File: src/rtl/dct_tr_pkg.sv
`default_nettype none
// ============================================================================
// Module      : dct_tr_pkg
// Description : Shared constants, grant encoding and transpose-address helper
//               for the DCT transpose RAM controller.
// Revision    : 1.0 - initial release
// ============================================================================
package dct_tr_pkg;

    localparam int BLK_SIZE   = 16;
    localparam int BANK_BIT   = 4;
    localparam int OBUF_DEPTH = 3;

    localparam logic [3:0] CNT_LAST = 4'(BLK_SIZE - 1);

    typedef enum logic [1:0] {
        GNT_IDLE = 2'd0,
        GNT_WR   = 2'd1,
        GNT_RD   = 2'd2
    } gnt_e;

    // Row-major index of the cnt-th coefficient in column-major order.
    function automatic logic [3:0] tr_index(input logic [3:0] cnt);
        return {cnt[1:0], cnt[3:2]};
    endfunction

endpackage
`default_nettype wire

File: src/rtl/dct_tr_obuf.sv
`default_nettype none
// ============================================================================
// Module      : dct_tr_obuf
// Description : 3-entry shift FIFO of {last, data}; head entry drives outputs.
// Revision    : 1.0 - initial release
// ============================================================================
module dct_tr_obuf
    import dct_tr_pkg::*;
#(
    parameter int DATA_W = 16
) (
    input  logic              clk,
    input  logic              rst,
    input  logic              push_i,
    input  logic [DATA_W:0]   push_data_i,
    input  logic              pop_i,
    output logic [DATA_W:0]   head_o,
    output logic [1:0]        count_o
);

    logic [DATA_W:0] entry_q [OBUF_DEPTH];
    logic [DATA_W:0] entry_d [OBUF_DEPTH];
    logic [1:0]      count_q;
    logic [1:0]      count_d;
    logic            do_pop;
    logic            do_push;
    logic [1:0]      wr_idx;

    always_comb begin
        entry_d = entry_q;
        do_pop  = pop_i && (count_q != 2'd0);
        do_push = push_i && ((count_q < 2'(OBUF_DEPTH)) || do_pop);
        wr_idx  = count_q - 2'(do_pop);
        if (do_pop) begin
            for (int i = 0; i < OBUF_DEPTH - 1; i++) begin
                entry_d[i] = entry_q[i + 1];
            end
        end
        if (do_push) begin
            entry_d[wr_idx] = push_data_i;
        end
        count_d = count_q + 2'(do_push) - 2'(do_pop);
    end

    always_ff @(posedge clk) begin
        if (rst) begin
            for (int i = 0; i < OBUF_DEPTH; i++) begin
                entry_q[i] <= '0;
            end
            count_q <= 2'd0;
        end else begin
            entry_q <= entry_d;
            count_q <= count_d;
        end
    end

    assign head_o  = entry_q[0];
    assign count_o = count_q;

endmodule
`default_nettype wire

File: src/rtl/dct_transpose_ctrl.sv
`default_nettype none
// ============================================================================
// Module      : dct_transpose_ctrl
// Description : Ping-pong transpose RAM sequencer and single-port arbiter
//               between the row and column DCT stages.
//               DCT_TRANSPOSE_RR_ARB_EN selects round-robin arbitration;
//               otherwise reads win every conflict.
// Revision    : 1.0 - initial release
// ============================================================================
module dct_transpose_ctrl
    import dct_tr_pkg::*;
#(
    parameter int DATA_W = 16,
    parameter int ADDR_W = 5
) (
    input  logic              clk,
    input  logic              rst,
    input  logic              in_valid_i,
    input  logic [DATA_W-1:0] in_data_i,
    output logic              in_ready_o,
    output logic              out_valid_o,
    output logic [DATA_W-1:0] out_data_o,
    output logic              out_last_o,
    input  logic              out_ready_i,
    output logic              mem_cen_o,
    output logic              mem_oen_o,
    output logic              mem_wen_o,
    output logic [ADDR_W-1:0] mem_addr_o,
    output logic [DATA_W-1:0] mem_data_o,
    input  logic [DATA_W-1:0] mem_data_i
);

    logic [1:0]        full_q, full_d;
    logic              wb_q, wb_d;
    logic              rb_q, rb_d;
    logic [3:0]        wcnt_q, wcnt_d;
    logic [3:0]        rcnt_q, rcnt_d;
    logic              rd_inflight_q, rd_inflight_d;
    logic              rd_last_q, rd_last_d;
    logic [ADDR_W-1:0] addr_q, addr_d;
    logic [DATA_W-1:0] wdata_q, wdata_d;
`ifdef DCT_TRANSPOSE_RR_ARB_EN
    logic              prio_rd_q, prio_rd_d;
`endif

    gnt_e              gnt;
    logic              wr_req;
    logic              rd_req;
    logic              wr_win;
    logic [1:0]        obuf_count;
    logic [DATA_W:0]   obuf_head;
    logic              obuf_pop;

    always_comb begin
        full_d        = full_q;
        wb_d          = wb_q;
        rb_d          = rb_q;
        wcnt_d        = wcnt_q;
        rcnt_d        = rcnt_q;
        addr_d        = addr_q;
        wdata_d       = wdata_q;

        wr_req = !full_q[wb_q];
        // Credit check counts the read already on its way into the FIFO.
        rd_req = full_q[rb_q] &&
                 (({1'b0, obuf_count} + {2'b0, rd_inflight_q}) < 3'(OBUF_DEPTH));

`ifdef DCT_TRANSPOSE_RR_ARB_EN
        wr_win    = wr_req && (!rd_req || !prio_rd_q);
        prio_rd_d = prio_rd_q;
        if (wr_req && rd_req) begin
            prio_rd_d = wr_win;
        end
`else
        wr_win = wr_req && !rd_req;
`endif

        if (wr_win && in_valid_i) begin
            gnt = GNT_WR;
        end else if (rd_req && !wr_win) begin
            gnt = GNT_RD;
        end else begin
            gnt = GNT_IDLE;
        end

        rd_inflight_d = (gnt == GNT_RD);
        rd_last_d     = (gnt == GNT_RD) && (rcnt_q == CNT_LAST);

        if (gnt == GNT_WR) begin
            addr_d                 = '0;
            addr_d[BANK_BIT]       = wb_q;
            addr_d[BANK_BIT-1:0]   = wcnt_q;
            wdata_d                = in_data_i;
            wcnt_d                 = wcnt_q + 4'd1;
            if (wcnt_q == CNT_LAST) begin
                full_d[wb_q] = 1'b1;
                wb_d         = !wb_q;
            end
        end else if (gnt == GNT_RD) begin
            addr_d                 = '0;
            addr_d[BANK_BIT]       = rb_q;
            addr_d[BANK_BIT-1:0]   = tr_index(rcnt_q);
            rcnt_d                 = rcnt_q + 4'd1;
            if (rcnt_q == CNT_LAST) begin
                full_d[rb_q] = 1'b0;
                rb_d         = !rb_q;
            end
        end
    end

    always_ff @(posedge clk) begin
        if (rst) begin
            full_q        <= 2'b00;
            wb_q          <= 1'b0;
            rb_q          <= 1'b0;
            wcnt_q        <= 4'd0;
            rcnt_q        <= 4'd0;
            rd_inflight_q <= 1'b0;
            rd_last_q     <= 1'b0;
            addr_q        <= '0;
            wdata_q       <= '0;
`ifdef DCT_TRANSPOSE_RR_ARB_EN
            prio_rd_q     <= 1'b0;
`endif
        end else begin
            full_q        <= full_d;
            wb_q          <= wb_d;
            rb_q          <= rb_d;
            wcnt_q        <= wcnt_d;
            rcnt_q        <= rcnt_d;
            rd_inflight_q <= rd_inflight_d;
            rd_last_q     <= rd_last_d;
            addr_q        <= addr_d;
            wdata_q       <= wdata_d;
`ifdef DCT_TRANSPOSE_RR_ARB_EN
            prio_rd_q     <= prio_rd_d;
`endif
        end
    end

    assign obuf_pop = out_valid_o && out_ready_i;

    dct_tr_obuf #(
        .DATA_W      (DATA_W)
    ) u_obuf (
        .clk         (clk),
        .rst         (rst),
        .push_i      (rd_inflight_q),
        .push_data_i ({rd_last_q, mem_data_i}),
        .pop_i       (obuf_pop),
        .head_o      (obuf_head),
        .count_o     (obuf_count)
    );

    assign in_ready_o  = wr_win;
    assign out_valid_o = (obuf_count != 2'd0);
    assign out_data_o  = obuf_head[DATA_W-1:0];
    assign out_last_o  = obuf_head[DATA_W];

    // Idle cycles replay the held address/data so the RAM pins stay quiet.
    assign mem_cen_o  = (gnt == GNT_IDLE);
    assign mem_wen_o  = (gnt != GNT_WR);
    assign mem_oen_o  = 1'b0;
    assign mem_addr_o = addr_d;
    assign mem_data_o = wdata_d;

endmodule
`default_nettype wire

File: config.mk
export PLATFORM = asap7
export DESIGN_NAME = dct_transpose_ctrl
export DESIGN_NICKNAME = d
export VERILOG_FILES = /design/src/rtl/dct_tr_pkg.sv /design/src/rtl/dct_tr_obuf.sv /design/src/rtl/dct_transpose_ctrl.sv
export SDC_FILE = /design/constraint.sdc
export NUM_CORES = 1
export LEC_CHECK = 0
export BUFFER_PORTS_ARGS = -buffer_cell BUFx2_ASAP7_75t_R
export CAP_MARGIN = 20
export CORE_MARGIN = 2.5
export CORE_UTILIZATION = 35
export CORNER = BC
export CTS_CLUSTER_DIAMETER = 50
export DETAILED_ROUTE_END_ITERATION = 8
export SYNTH_ARGS = -nofsm -noshare
export SYNTH_HDL_FRONTEND = slang
export SYNTH_SLANG_ARGS = --single-unit
export TNS_END_PERCENT = 20
File: constraint.sdc
# times in ps, capacitances in fF
create_clock -name clk -period 630 [get_ports clk]
set_clock_uncertainty 15 [all_clocks]
set_input_delay 0 -clock clk [delete_from_list [all_inputs] [get_ports clk]]
set_output_delay 0 -clock clk [all_outputs]
set_load 0.5 [all_outputs]
==> results of run 1 <==
stage by stage:
stage,cell area [sq um],power [mW],util [%]
floorplan,64.9,0.244,-
global placement,69.1,0.256,38.5
detailed placement,69.1,0.256,38.5
CTS,80.3,0.397,44.8
global route,82.2,0.407,45.8
finish,82.2,0.396,45.8
where the power goes:
group / switching (mW) / leakage [nW] / internal (mW) / total, mW
Sequential: 0.00179 / 14.5 / 0.213 / 0.215
Clock: 0.0722 / 1.27 / 0.0580 / 0.130
Combinational: 0.0199 / 38.6 / 0.0317 / 0.0516
Total: 0.0939 / 54.3 / 0.302 / 0.396
final timing paths:
check / startpoint / endpoint / slack, ps
setup / recovery: u_obuf.count_o[0] / u_obuf.head_o[9] / 278
hold / removal: in_valid_i / addr_q[4] / 5
setup reg to reg: u_obuf.count_o[0] / u_obuf.head_o[9] / 278
hold reg to reg: addr_q[1] / addr_q[1] / 31
tightest hold or removal path, stage by stage:
cell,delay (ps)
BUFx2,11
BUFx2,14
BUFx2,14
INVx1,7
OA21x2,16
OAI22x1,7
AND3x1,12
cells in the final DEF (no fill, tap or decap):
cell,count
OAI22x1,1
BUFx2,233
BUFx3,1
NOR2x1,20
AOI211x1,17
NAND2x1,47
INVx1,42
NAND2x2,1
DFFHQNx1,88
BUFx4,9
OR2x2,23
OA21x2,41
OR3x1,3
OA22x2,3
INVx6,1
OAI21x1,6
NOR3x1,1
OA211x2,38
XNOR2x2,2
BUFx12,1
AO221x1,2
AND3x1,23
TIELOx1,1
AO21x1,21
INVx2,1
INVx3,2
AOI21x1,7
OR3x2,1
AND4x1,2
OR5x1,1
OR2x4,1
AND2x2,58
BUFx12f,1
BUFx4f,2
OR4x2,2
XOR2x2,2
logic make-up after synthesis:
| logic type | synth area share [%] |
|---|---|
| simple gates | 25.1 |
| compound gates | 24.4 |
| buf+inv | 9.95 |
| flops | 39.5 |
| xor+xnor | 0.988 |
| other cells | 0.0674 |
layer usage:
layer  GRT usage, %  up-vias  share of wire [%]
M1                -     2052                  -
M2             10.3     2570                 40
M3             8.82      209                 44
M4             3.85       34                 14
M5             1.07        2                2.6
M6                0        0                  0
M7                0        -                  0
synth_stat cells:
master | instances | area share [%]
AND2x2 | 58 | 7.8
AND3x1 | 23 | 3.1
AND4x1 | 2 | 0.31
AO21x1 | 21 | 2.8
AO221x1 | 2 | 0.45
AOI211x1 | 17 | 4.6
AOI21x1 | 7 | 1.3
BUFx2 | 44 | 4.9
BUFx3 | 6 | 0.81
BUFx4f | 1 | 0.18
BUFx6f | 4 | 0.90
DFFHQNx1 | 88 | 40
INVx1 | 43 | 2.9
INVx3 | 2 | 0.22
NAND2x1 | 47 | 6.3
NAND2x2 | 1 | 0.22
NOR2x1 | 20 | 2.7
NOR3x1 | 1 | 0.25
OA211x2 | 38 | 6.8
OA21x2 | 41 | 6.4
OA22x2 | 3 | 0.67
OAI21x1 | 6 | 1.1
OAI22x1 | 1 | 0.22
OR2x2 | 23 | 3.1
OR2x4 | 1 | 0.18
OR3x1 | 3 | 0.40
OR3x2 | 1 | 0.16
OR4x2 | 2 | 0.36
OR5x1 | 1 | 0.18
TIELOx1 | 1 | 0.067
XNOR2x2 | 2 | 0.49
XOR2x2 | 2 | 0.49
cell type report:
type | count | area share [%]
Tie cell | 1 | 0.0532
Inverter | 45 | 2.48
Multi-Input combinational cell | 323 | 39.9
Clock buffer | 14 | 1.86
Tap cell | 98 | 3.48
Timing Repair Buffer | 233 | 20.9
Sequential cell | 88 | 31.2
Clock inverter | 1 | 0.142
state kept, by name (all words and copies together) (netlist names):
| register | flops |
|---|---|
| addr_q | 5 |
| u_obuf.head_o | 17 |
| rd_inflight_q | 1 |
| wdata_q | 16 |
| wb_q | 1 |
| wcnt_q | 4 |
| rd_last_q | 1 |
| rb_q | 1 |
| u_obuf.count_o | 2 |
| rcnt_q | 4 |
| full_q | 2 |
| u_obuf.entry_q | 34 |
==> impl_metrics.json, run 1 <==
{
  "numCtsBuffers": 9,
  "clk_pin_slew_ps": 19,
  "crit_slowest_cell": "NAND2x1",
  "yosysWarnings": 1,
  "syn-instance-count": 512,
  "dp.final_hpwl_microns": 882,
  "r2r_cells": 6,
  "syn-num-nets": 548,
  "area.growth.synth_to_final_pct": 26.6,
  "drive_gt1_share_pct": 60.0,
  "finalNetCount": 737,
  "multi_input_area_sq_um": 32.8,
  "maxSlewHeadroom_pct": 31.7,
  "grt_pass1_wl_microns": 2230,
  "holdWs_ps": 5.36,
  "dp_cells": 633,
  "startpoint_type": "flop",
  "clock_latency_ps": 48,
  "syn_avg_cell_area_sq_um": 0.127,
  "postCtsHoldBufs": 132,
  "wl_microns": 1380,
  "die_h_microns": 18.6,
  "hold_violations": 0,
  "fin_crit_sh_pct": 55.9,
  "gp_congestion": 0.523,
  "die-area_sq_um": 347,
  "min_period_ps": 352,
  "n_antenna_cell": 0,
  "start_util_pct": 36.2,
  "fillers": 890,
  "cts_tree": "done",
  "synthesis.area_sq_um": 64.9,
  "outcome": "finished clean",
  "fmax_ghz": 2.84,
  "register_area_sq_um": 25.7,
  "path_delay_family": "simple AND/OR/NAND/NOR gates",
  "core_sq_um": 179,
  "pre_cts_slack_ps": 273,
  "drc": 0,
  "tns_ps": 0,
  "ys_seq_area_share_pct": 39.5,
  "worstSetupPathType": "flop to flop",
  "peakVddDrop_mv": 1.43,
  "rows": 49,
  "h-tree-depth": 3,
  "grt_overflow": 0,
  "finalNonFillerCells": 803,
  "routedWlPerCell_microns": 1.72,
  "setup_ws_ps": 278,
  "worstPathMaxFanout": 27,
  "clockBufferDepth": 2,
  "ys_ff_latch": 88,
  "drtAntennaViolNets": 0,
  "path_buf_inv": 1,
  "root_buffer": "BUFx4",
  "holdPathStages": 7,
  "wl_m4_microns": 188,
  "m3_length_microns": 608,
  "grt_pass1_vias": 4672,
  "first_pass_iters": 5,
  "critPathRequiredTime_ps": 662,
  "die_w_microns": 18.6,
  "p_leak_nw": 54.3,
  "cts_sinks": 88,
  "cp_cell_sequence": "NAND2x1 > NAND2x1 > BUFx3 > AOI211x1 > AO21x1 > AND2x2",
  "hold_path.class": "input pin to flop",
  "crit_arrival_ps": 385,
  "vias": 4867,
  "m2_length_microns": 546,
  "design.portCount": 79,
  "slew_viol_final": 0,
  "grt_start_max_net_pins": 81,
  "ctsResizeCount": 0,
  "worst_path_most_repeated_cell": "NAND2x1",
  "vias_per_cell": 6.06,
  "power_density_nw_per_um2": 4820,
  "portBuffers": 77,
  "grt_usage_pct": 4.88,
  "postCtsSetupRepairBufs": 0,
  "setup_violations": 0,
  "rsz0062_at_grt": "false",
  "worst_pin_slew_ps": 218,
  "cap_viol_max_count": 0,
  "ys_types": 32,
  "max_stage_delay_ps": 95,
  "end_kind": "flop",
  "drt_iter0_drc": 88,
  "path_depth": 6
}
No activity file was read; power rests on OpenSTA's default activity.
==> run 2, diff against run 1 <==
Clock period 630 ps to 345 ps, I/O delays scaled along.
==> impl_metrics.json, run 2 (synthesized netlist as in run 1, its figures left out) <==
{
  "first_pass_iters": 4,
  "grt_pass1_vias": 4570,
  "startpoint_type": "flop",
  "start_util_pct": 36.2,
  "peakVddDrop_mv": 3.34,
  "min_period_ps": 327,
  "fillers": 906,
  "numCtsBuffers": 9,
  "core_sq_um": 179,
  "worst_pin_slew_ps": 181,
  "p_leak_nw": 55.0,
  "fmax_ghz": 3.06,
  "grt_start_max_net_pins": 63,
  "rows": 49,
  "top_register": "u_obuf.entry_q",
  "power_density_nw_per_um2": 8830,
  "die-area_sq_um": 347,
  "vias": 4931,
  "cp_cell_sequence": "NAND2x2 > AO221x1 > AND3x1 > BUFx6f > AND2x2 > OR2x2 > BUFx2",
  "n_antenna_cell": 0,
  "tns_ps": 0,
  "clock_latency_ps": 49,
  "fin_crit_sh_pct": 94.7,
  "finalNetCount": 740,
  "crit_arrival_ps": 312,
  "setup_ws_ps": 18.3,
  "path_depth": 7,
  "r2r_cells": 8,
  "drc": 0,
  "drt_iter0_drc": 75,
  "cap_viol_max_count": 0,
  "die_h_microns": 18.6,
  "root_buffer": "BUFx4",
  "hold_violations": 0,
  "critical_path.endpoint": "mem_data_o[7]",
  "area.growth.synth_to_final_pct": 27.1,
  "routedWlPerCell_microns": 1.73,
  "drtAntennaViolNets": 0,
  "grt_overflow": 0,
  "portBuffers": 77,
  "h-tree-depth": 3,
  "clockBufferDepth": 2,
  "r2r_end": "wdata_q[5]",
  "crit_start": "u_obuf.count_o[0]",
  "grt_usage_pct": 4.85,
  "utilization_pct": 46.0,
  "cts_sinks": 88,
  "wl_microns": 1400,
  "maxSlewHeadroom_pct": 43.4,
  "holdWs_ps": 2.10,
  "design.portCount": 79,
  "worstSetupPathType": "flop to primary output",
  "outcome": "finished clean",
  "rrSetupSlack_ps": 46,
  "hold_path.class": "input pin to flop",
  "critPathRequiredTime_ps": 330,
  "power_mw": 0.729,
  "cts_tree": "done",
  "gp_congestion": 0.519,
  "final_common_cell": "BUFx2",
  "pre_cts_slack_ps": 72.3,
  "clk_pin_slew_ps": 20,
  "vias_per_cell": 6.11,
  "r2r-start": "u_obuf.count_o[0]",
  "worstPathMaxFanout": 26,
  "layout_common_cells": "BUFx2, DFFHQNx1, AND2x2",
  "die_w_microns": 18.6,
  "rsz0062_at_grt": "false",
  "path_delay_family": "simple AND/OR/NAND/NOR gates",
  "drive_gt1_share_pct": 60.2,
  "largest_register_ff_count": 34,
  "end_kind": "primary output",
  "crit_slowest_cell": "DFFHQNx1",
  "path_buf_inv": 2,
  "dp.final_hpwl_microns": 892,
  "max_stage_delay_ps": 66,
  "setup_violations": 0,
  "grt_pass1_wl_microns": 2210,
  "slew_viol_final": 0
}
run 2: cell types whose count changed in the layout (fill, tap and decap cells not counted):
| cell | previous run | this run |
|---|---|---|
| INVx6 | 1 | 0 |
| INVx5 | 0 | 2 |
| BUFx6f | 0 | 2 |
| BUFx3 | 1 | 5 |
| INVx3 | 2 | 3 |
| BUFx12f | 1 | 0 |
| BUFx2 | 233 | 230 |
run 2: how the worst min path moves through the flow:
stage / startpoint / end / slack [ps] / depth (start not counted)
4_1_cts: in_data_i[10] / wdata_q[10] / -38 / 3
2_1_floorplan: mem_data_i[0] / u_obuf.entry_q[0] / -4 / 1
3_5_place_dp: rst / addr_q[3] / 8 / 2
5_1_grt: mem_data_i[15] / u_obuf.head_o[15] / 1 / 7
6_report: mem_data_i[15] / u_obuf.head_o[15] / 2 / 7
3_3_place_gp: rst / addr_q[3] / 8 / 2
run 2: power by group:
| part | switching (mW) | internal [mW] |
|---|---|---|
| logic | 0.0366 | 0.0566 |
| registers | 0.00331 | 0.388 |
| clock network | 0.138 | 0.106 |
run 2: timing repair:
action | in CTS | in global routing
setup buffers | 0 | 0
setup endpoints to repair | 0 | 0
resized for setup | 0 | 0
endpoints found under the hold margin | 76 | 5
hold buffers | 132 | 20
run 2: cell type report:
| type | instances | area, sq um | area share, % |
|---|---|---|---|
| clock inverter | 3 | 0.277 | 0.336 |
| tap | 98 | 2.86 | 3.46 |
| tie | 1 | 0.0437 | 0.0530 |
| sequential | 88 | 25.7 | 31.1 |
| clock buffer | 13 | 1.46 | 1.77 |
| timing repair buffer | 236 | 17.4 | 21.1 |
| multi-input combinational | 323 | 32.8 | 39.7 |
| inverter | 45 | 2.04 | 2.47 |
run 2: per-stage QoR:
stage,instances,instance area (sq um)
after detailed placement,639,69.7
after CTS,787,81.1
after global placement,639,69.7
after global routing,807,82.5
after floorplan,512,64.9
final,807,82.5
run 2: worst min-delay path, delay by kind of cell:
family | cells | cell delay (ps)
simple gates | 2 | 14
compound gates | 1 | 13
buf+inv | 4 | 51
run 2: routing by layer:
| metal | track usage [%] | vias to the layer above | share of wire (%) | wire length [microns] |
|---|---|---|---|---|
| M1 | - | 2059 | - | - |
| M2 | 10.2 | 2599 | 40 | 553 |
| M3 | 9.01 | 237 | 45 | 625 |
| M4 | 3.64 | 34 | 13 | 183 |
| M5 | 0.973 | 2 | 2.6 | 37 |
| M6 | 0 | 0 | 0 | 0 |
| M7 | 0 | - | 0 | 0 |
==> run 3, diff against run 2 <==
Settings changed: SYNTH_HIERARCHICAL from default to 1, SYNTH_MINIMUM_KEEP_SIZE from default to 0.
==> impl_metrics.json, run 3 <==
{
  "vias_per_cell": 6.20,
  "worst_pin_slew_ps": 151,
  "portBuffers": 77,
  "gp_congestion": 0.519,
  "design.portCount": 79,
  "utilization_pct": 46.8,
  "peakVddDrop_mv": 3.25,
  "setup_ws_ps": 23.8,
  "synth_most_common_cell": "DFFHQNx1",
  "layout_common_cells": "BUFx2, DFFHQNx1, NAND2x1",
  "ctsResizeCount": 0,
  "register_area_sq_um": 25.7,
  "routedWlPerCell_microns": 1.80,
  "power_density_nw_per_um2": 10000,
  "worstPathMaxFanout": 26,
  "first_pass_iters": 3,
  "max_stage_delay_ps": 70,
  "dp.final_hpwl_microns": 929,
  "r2r-start": "u_obuf/count_o[0]",
  "hold_violations": 0,
  "core_sq_um": 179,
  "synth_area_leader_cell": "DFFHQNx1",
  "worstHoldStart": "in_valid_i",
  "slew_viol_final": 0,
  "postPlaceCellArea_sq_um": 68.4,
  "r2r_end": "u_obuf/head_o[15]",
  "synthArstFlopShare_pct": 0,
  "fin_crit_sh_pct": 93.1,
  "hold_path.class": "input pin to flop",
  "design_area_sq_um": 83.9,
  "synthesis.area_sq_um": 64.8,
  "grt_start_max_net_pins": 35,
  "netlist.area_leader.share_pct": 39.6,
  "clock_latency_ps": 51,
  "die_h_microns": 18.6,
  "hold_end": "addr_q[4]",
  "yosysWarnings": 33,
  "n_antenna_cell": 0,
  "die_w_microns": 18.6,
  "syn_avg_cell_area_sq_um": 0.134,
  "synthFlopType": "DFFHQNx1",
  "drtAntennaViolNets": 0,
  "postCtsSetupRepairBufs": 0,
  "synthTopCellsByCount": "DFFHQNx1, NAND2x1, AND2x2, BUFx2, INVx1",
  "rsz0062_at_grt": "false",
  "cap_viol_max_count": 0,
  "root_buffer": "BUFx4",
  "ys_ff_latch": 88,
  "top_register": "u_obuf/entry_q",
  "pre_cts_slack_ps": 48.8,
  "p_leak_nw": 54.3,
  "area.growth.synth_to_final_pct": 29.3,
  "drive_gt1_share_pct": 57.5,
  "grt_usage_pct": 4.90,
  "holdWs_ps": 1.94,
  "syn-num-nets": 521,
  "grt_pass1_wl_microns": 2200,
  "outcome": "finished clean",
  "critPathRequiredTime_ps": 330,
  "wl_microns": 1430,
  "die-area_sq_um": 346,
  "cts_tree": "done",
  "holdPathStages": 7,
  "drt_iter0_drc": 106,
  "syn-instance-count": 485,
  "min_period_ps": 321,
  "numCtsBuffers": 9,
  "setup_violations": 0,
  "netlist_top_cells_area": "DFFHQNx1, NAND2x1, AND2x2",
  "multi_input_area_sq_um": 32.4,
  "rows": 49,
  "drc": 0,
  "cp_cell_sequence": "INVx6 > OA21x2 > OA211x2 > INVx4 > OA22x2 > NAND2x1 > BUFx2",
  "crit_slowest_cell": "DFFHQNx1",
  "tns_ps": 0,
  "maxSlewHeadroom_pct": 52.8,
  "r2r_cells": 7,
  "startpoint_type": "flop",
  "clk_pin_slew_ps": 22,
  "grt_overflow": 0,
  "rrSetupSlack_ps": 32,
  "crit_arrival_ps": 306,
  "ys_types": 39,
  "final_common_cell": "BUFx2",
  "h-tree-depth": 3,
  "postCtsHoldBufs": 129,
  "end_kind": "primary output",
  "fillers": 908,
  "start_util_pct": 36.2,
  "worstSetupPathType": "flop to primary output",
  "vias": 4941,
  "grt_pass1_vias": 4584,
  "largest_register_ff_count": 34,
  "clockBufferDepth": 2,
  "cts_sinks": 88,
  "fmax_ghz": 3.11,
  "ys_seq_area_share_pct": 39.6,
  "finalNetCount": 730
}
==> run 3: cell types whose count changed in the layout (fill, tap and decap cells not counted), sizes merged, moves of 14 or more <==
cell | previous run | this run
INV | 48 | 32
OA21 | 41 | 22
AOI21 | 7 | 24
AO221 | 2 | 17
NAND2 | 48 | 79
AO21 | 21 | 6
AND3 | 23 | 8
AOI211 | 17 | 2
AND2 | 58 | 42
BUF | 249 | 263
AO32 | 0 | 17
==> run 3: where the power goes <==
group	internal [mW]	leakage, nW	switching [mW]
Sequential	0.388	14.5	0.00328
Combinational	0.0608	37.4	0.0388
Clock	0.193	2.43	0.156
==> run 3: area by class of cell <==
type	count	area share [%]
clock buffer	13	2.80
clock inverter	3	0.921
inverter	31	1.83
multi-input combinational	313	38.6
sequential	88	30.6
tap	98	3.41
tie	1	0.0522
timing repair buffer	250	21.8
==> run 3: worst max-delay path, delay by kind of cell (launching register included) <==
| family | cells | cell delay [ps] |
|---|---|---|
| AOI/OAI and AO/OA | 3 | 106 |
| DFF | 1 | 70 |
| buffers and inverters | 3 | 60 |
| and+or+nand+nor | 1 | 10 |
==> run 3: worst max path at each step <==
stage	from	to	slack (ps)	cells after the start
2_1_floorplan	u_obuf/count_o[1]	u_obuf/entry_q[17]	100	9
3_3_place_gp	u_obuf/count_o[0]	u_obuf/entry_q[10]	53	8
3_5_place_dp	u_obuf/count_o[0]	u_obuf/head_o[6]	49	6
4_1_cts	u_obuf/count_o[0]	mem_addr_o[1]	23	7
5_1_grt	u_obuf/count_o[0]	mem_addr_o[1]	11	7
6_report	u_obuf/count_o[0]	mem_addr_o[1]	24	7
==> run 3: kinds of logic (layout without fill, tap and decap cells) <==
kind of cell	Yosys count	after routing	share of synthesized area, %
xor+xnor	4	4	1.01
flops	88	88	39.6
other cells	1	1	0.0675
buf+inv	83	297	10.4
compound gates	128	128	23.7
simple gates	181	181	25.3
==> run 3: per-stage QoR <==
step	std cells	power (mW)
after global routing	797	0.860
after global placement	611	0.469
after floorplan	485	0.449
after CTS	756	0.833
final	797	0.840
after detailed placement	611	0.469
==> run 3: per-layer routing <==
layer,vias to the layer above,wire [microns],GRT usage [%]
M1,2045,-,-
M3,211,697,9.91
M6,0,0,0
M5,0,73,2.10
M4,64,113,2.02
M7,-,0,0
M2,2621,548,9.84
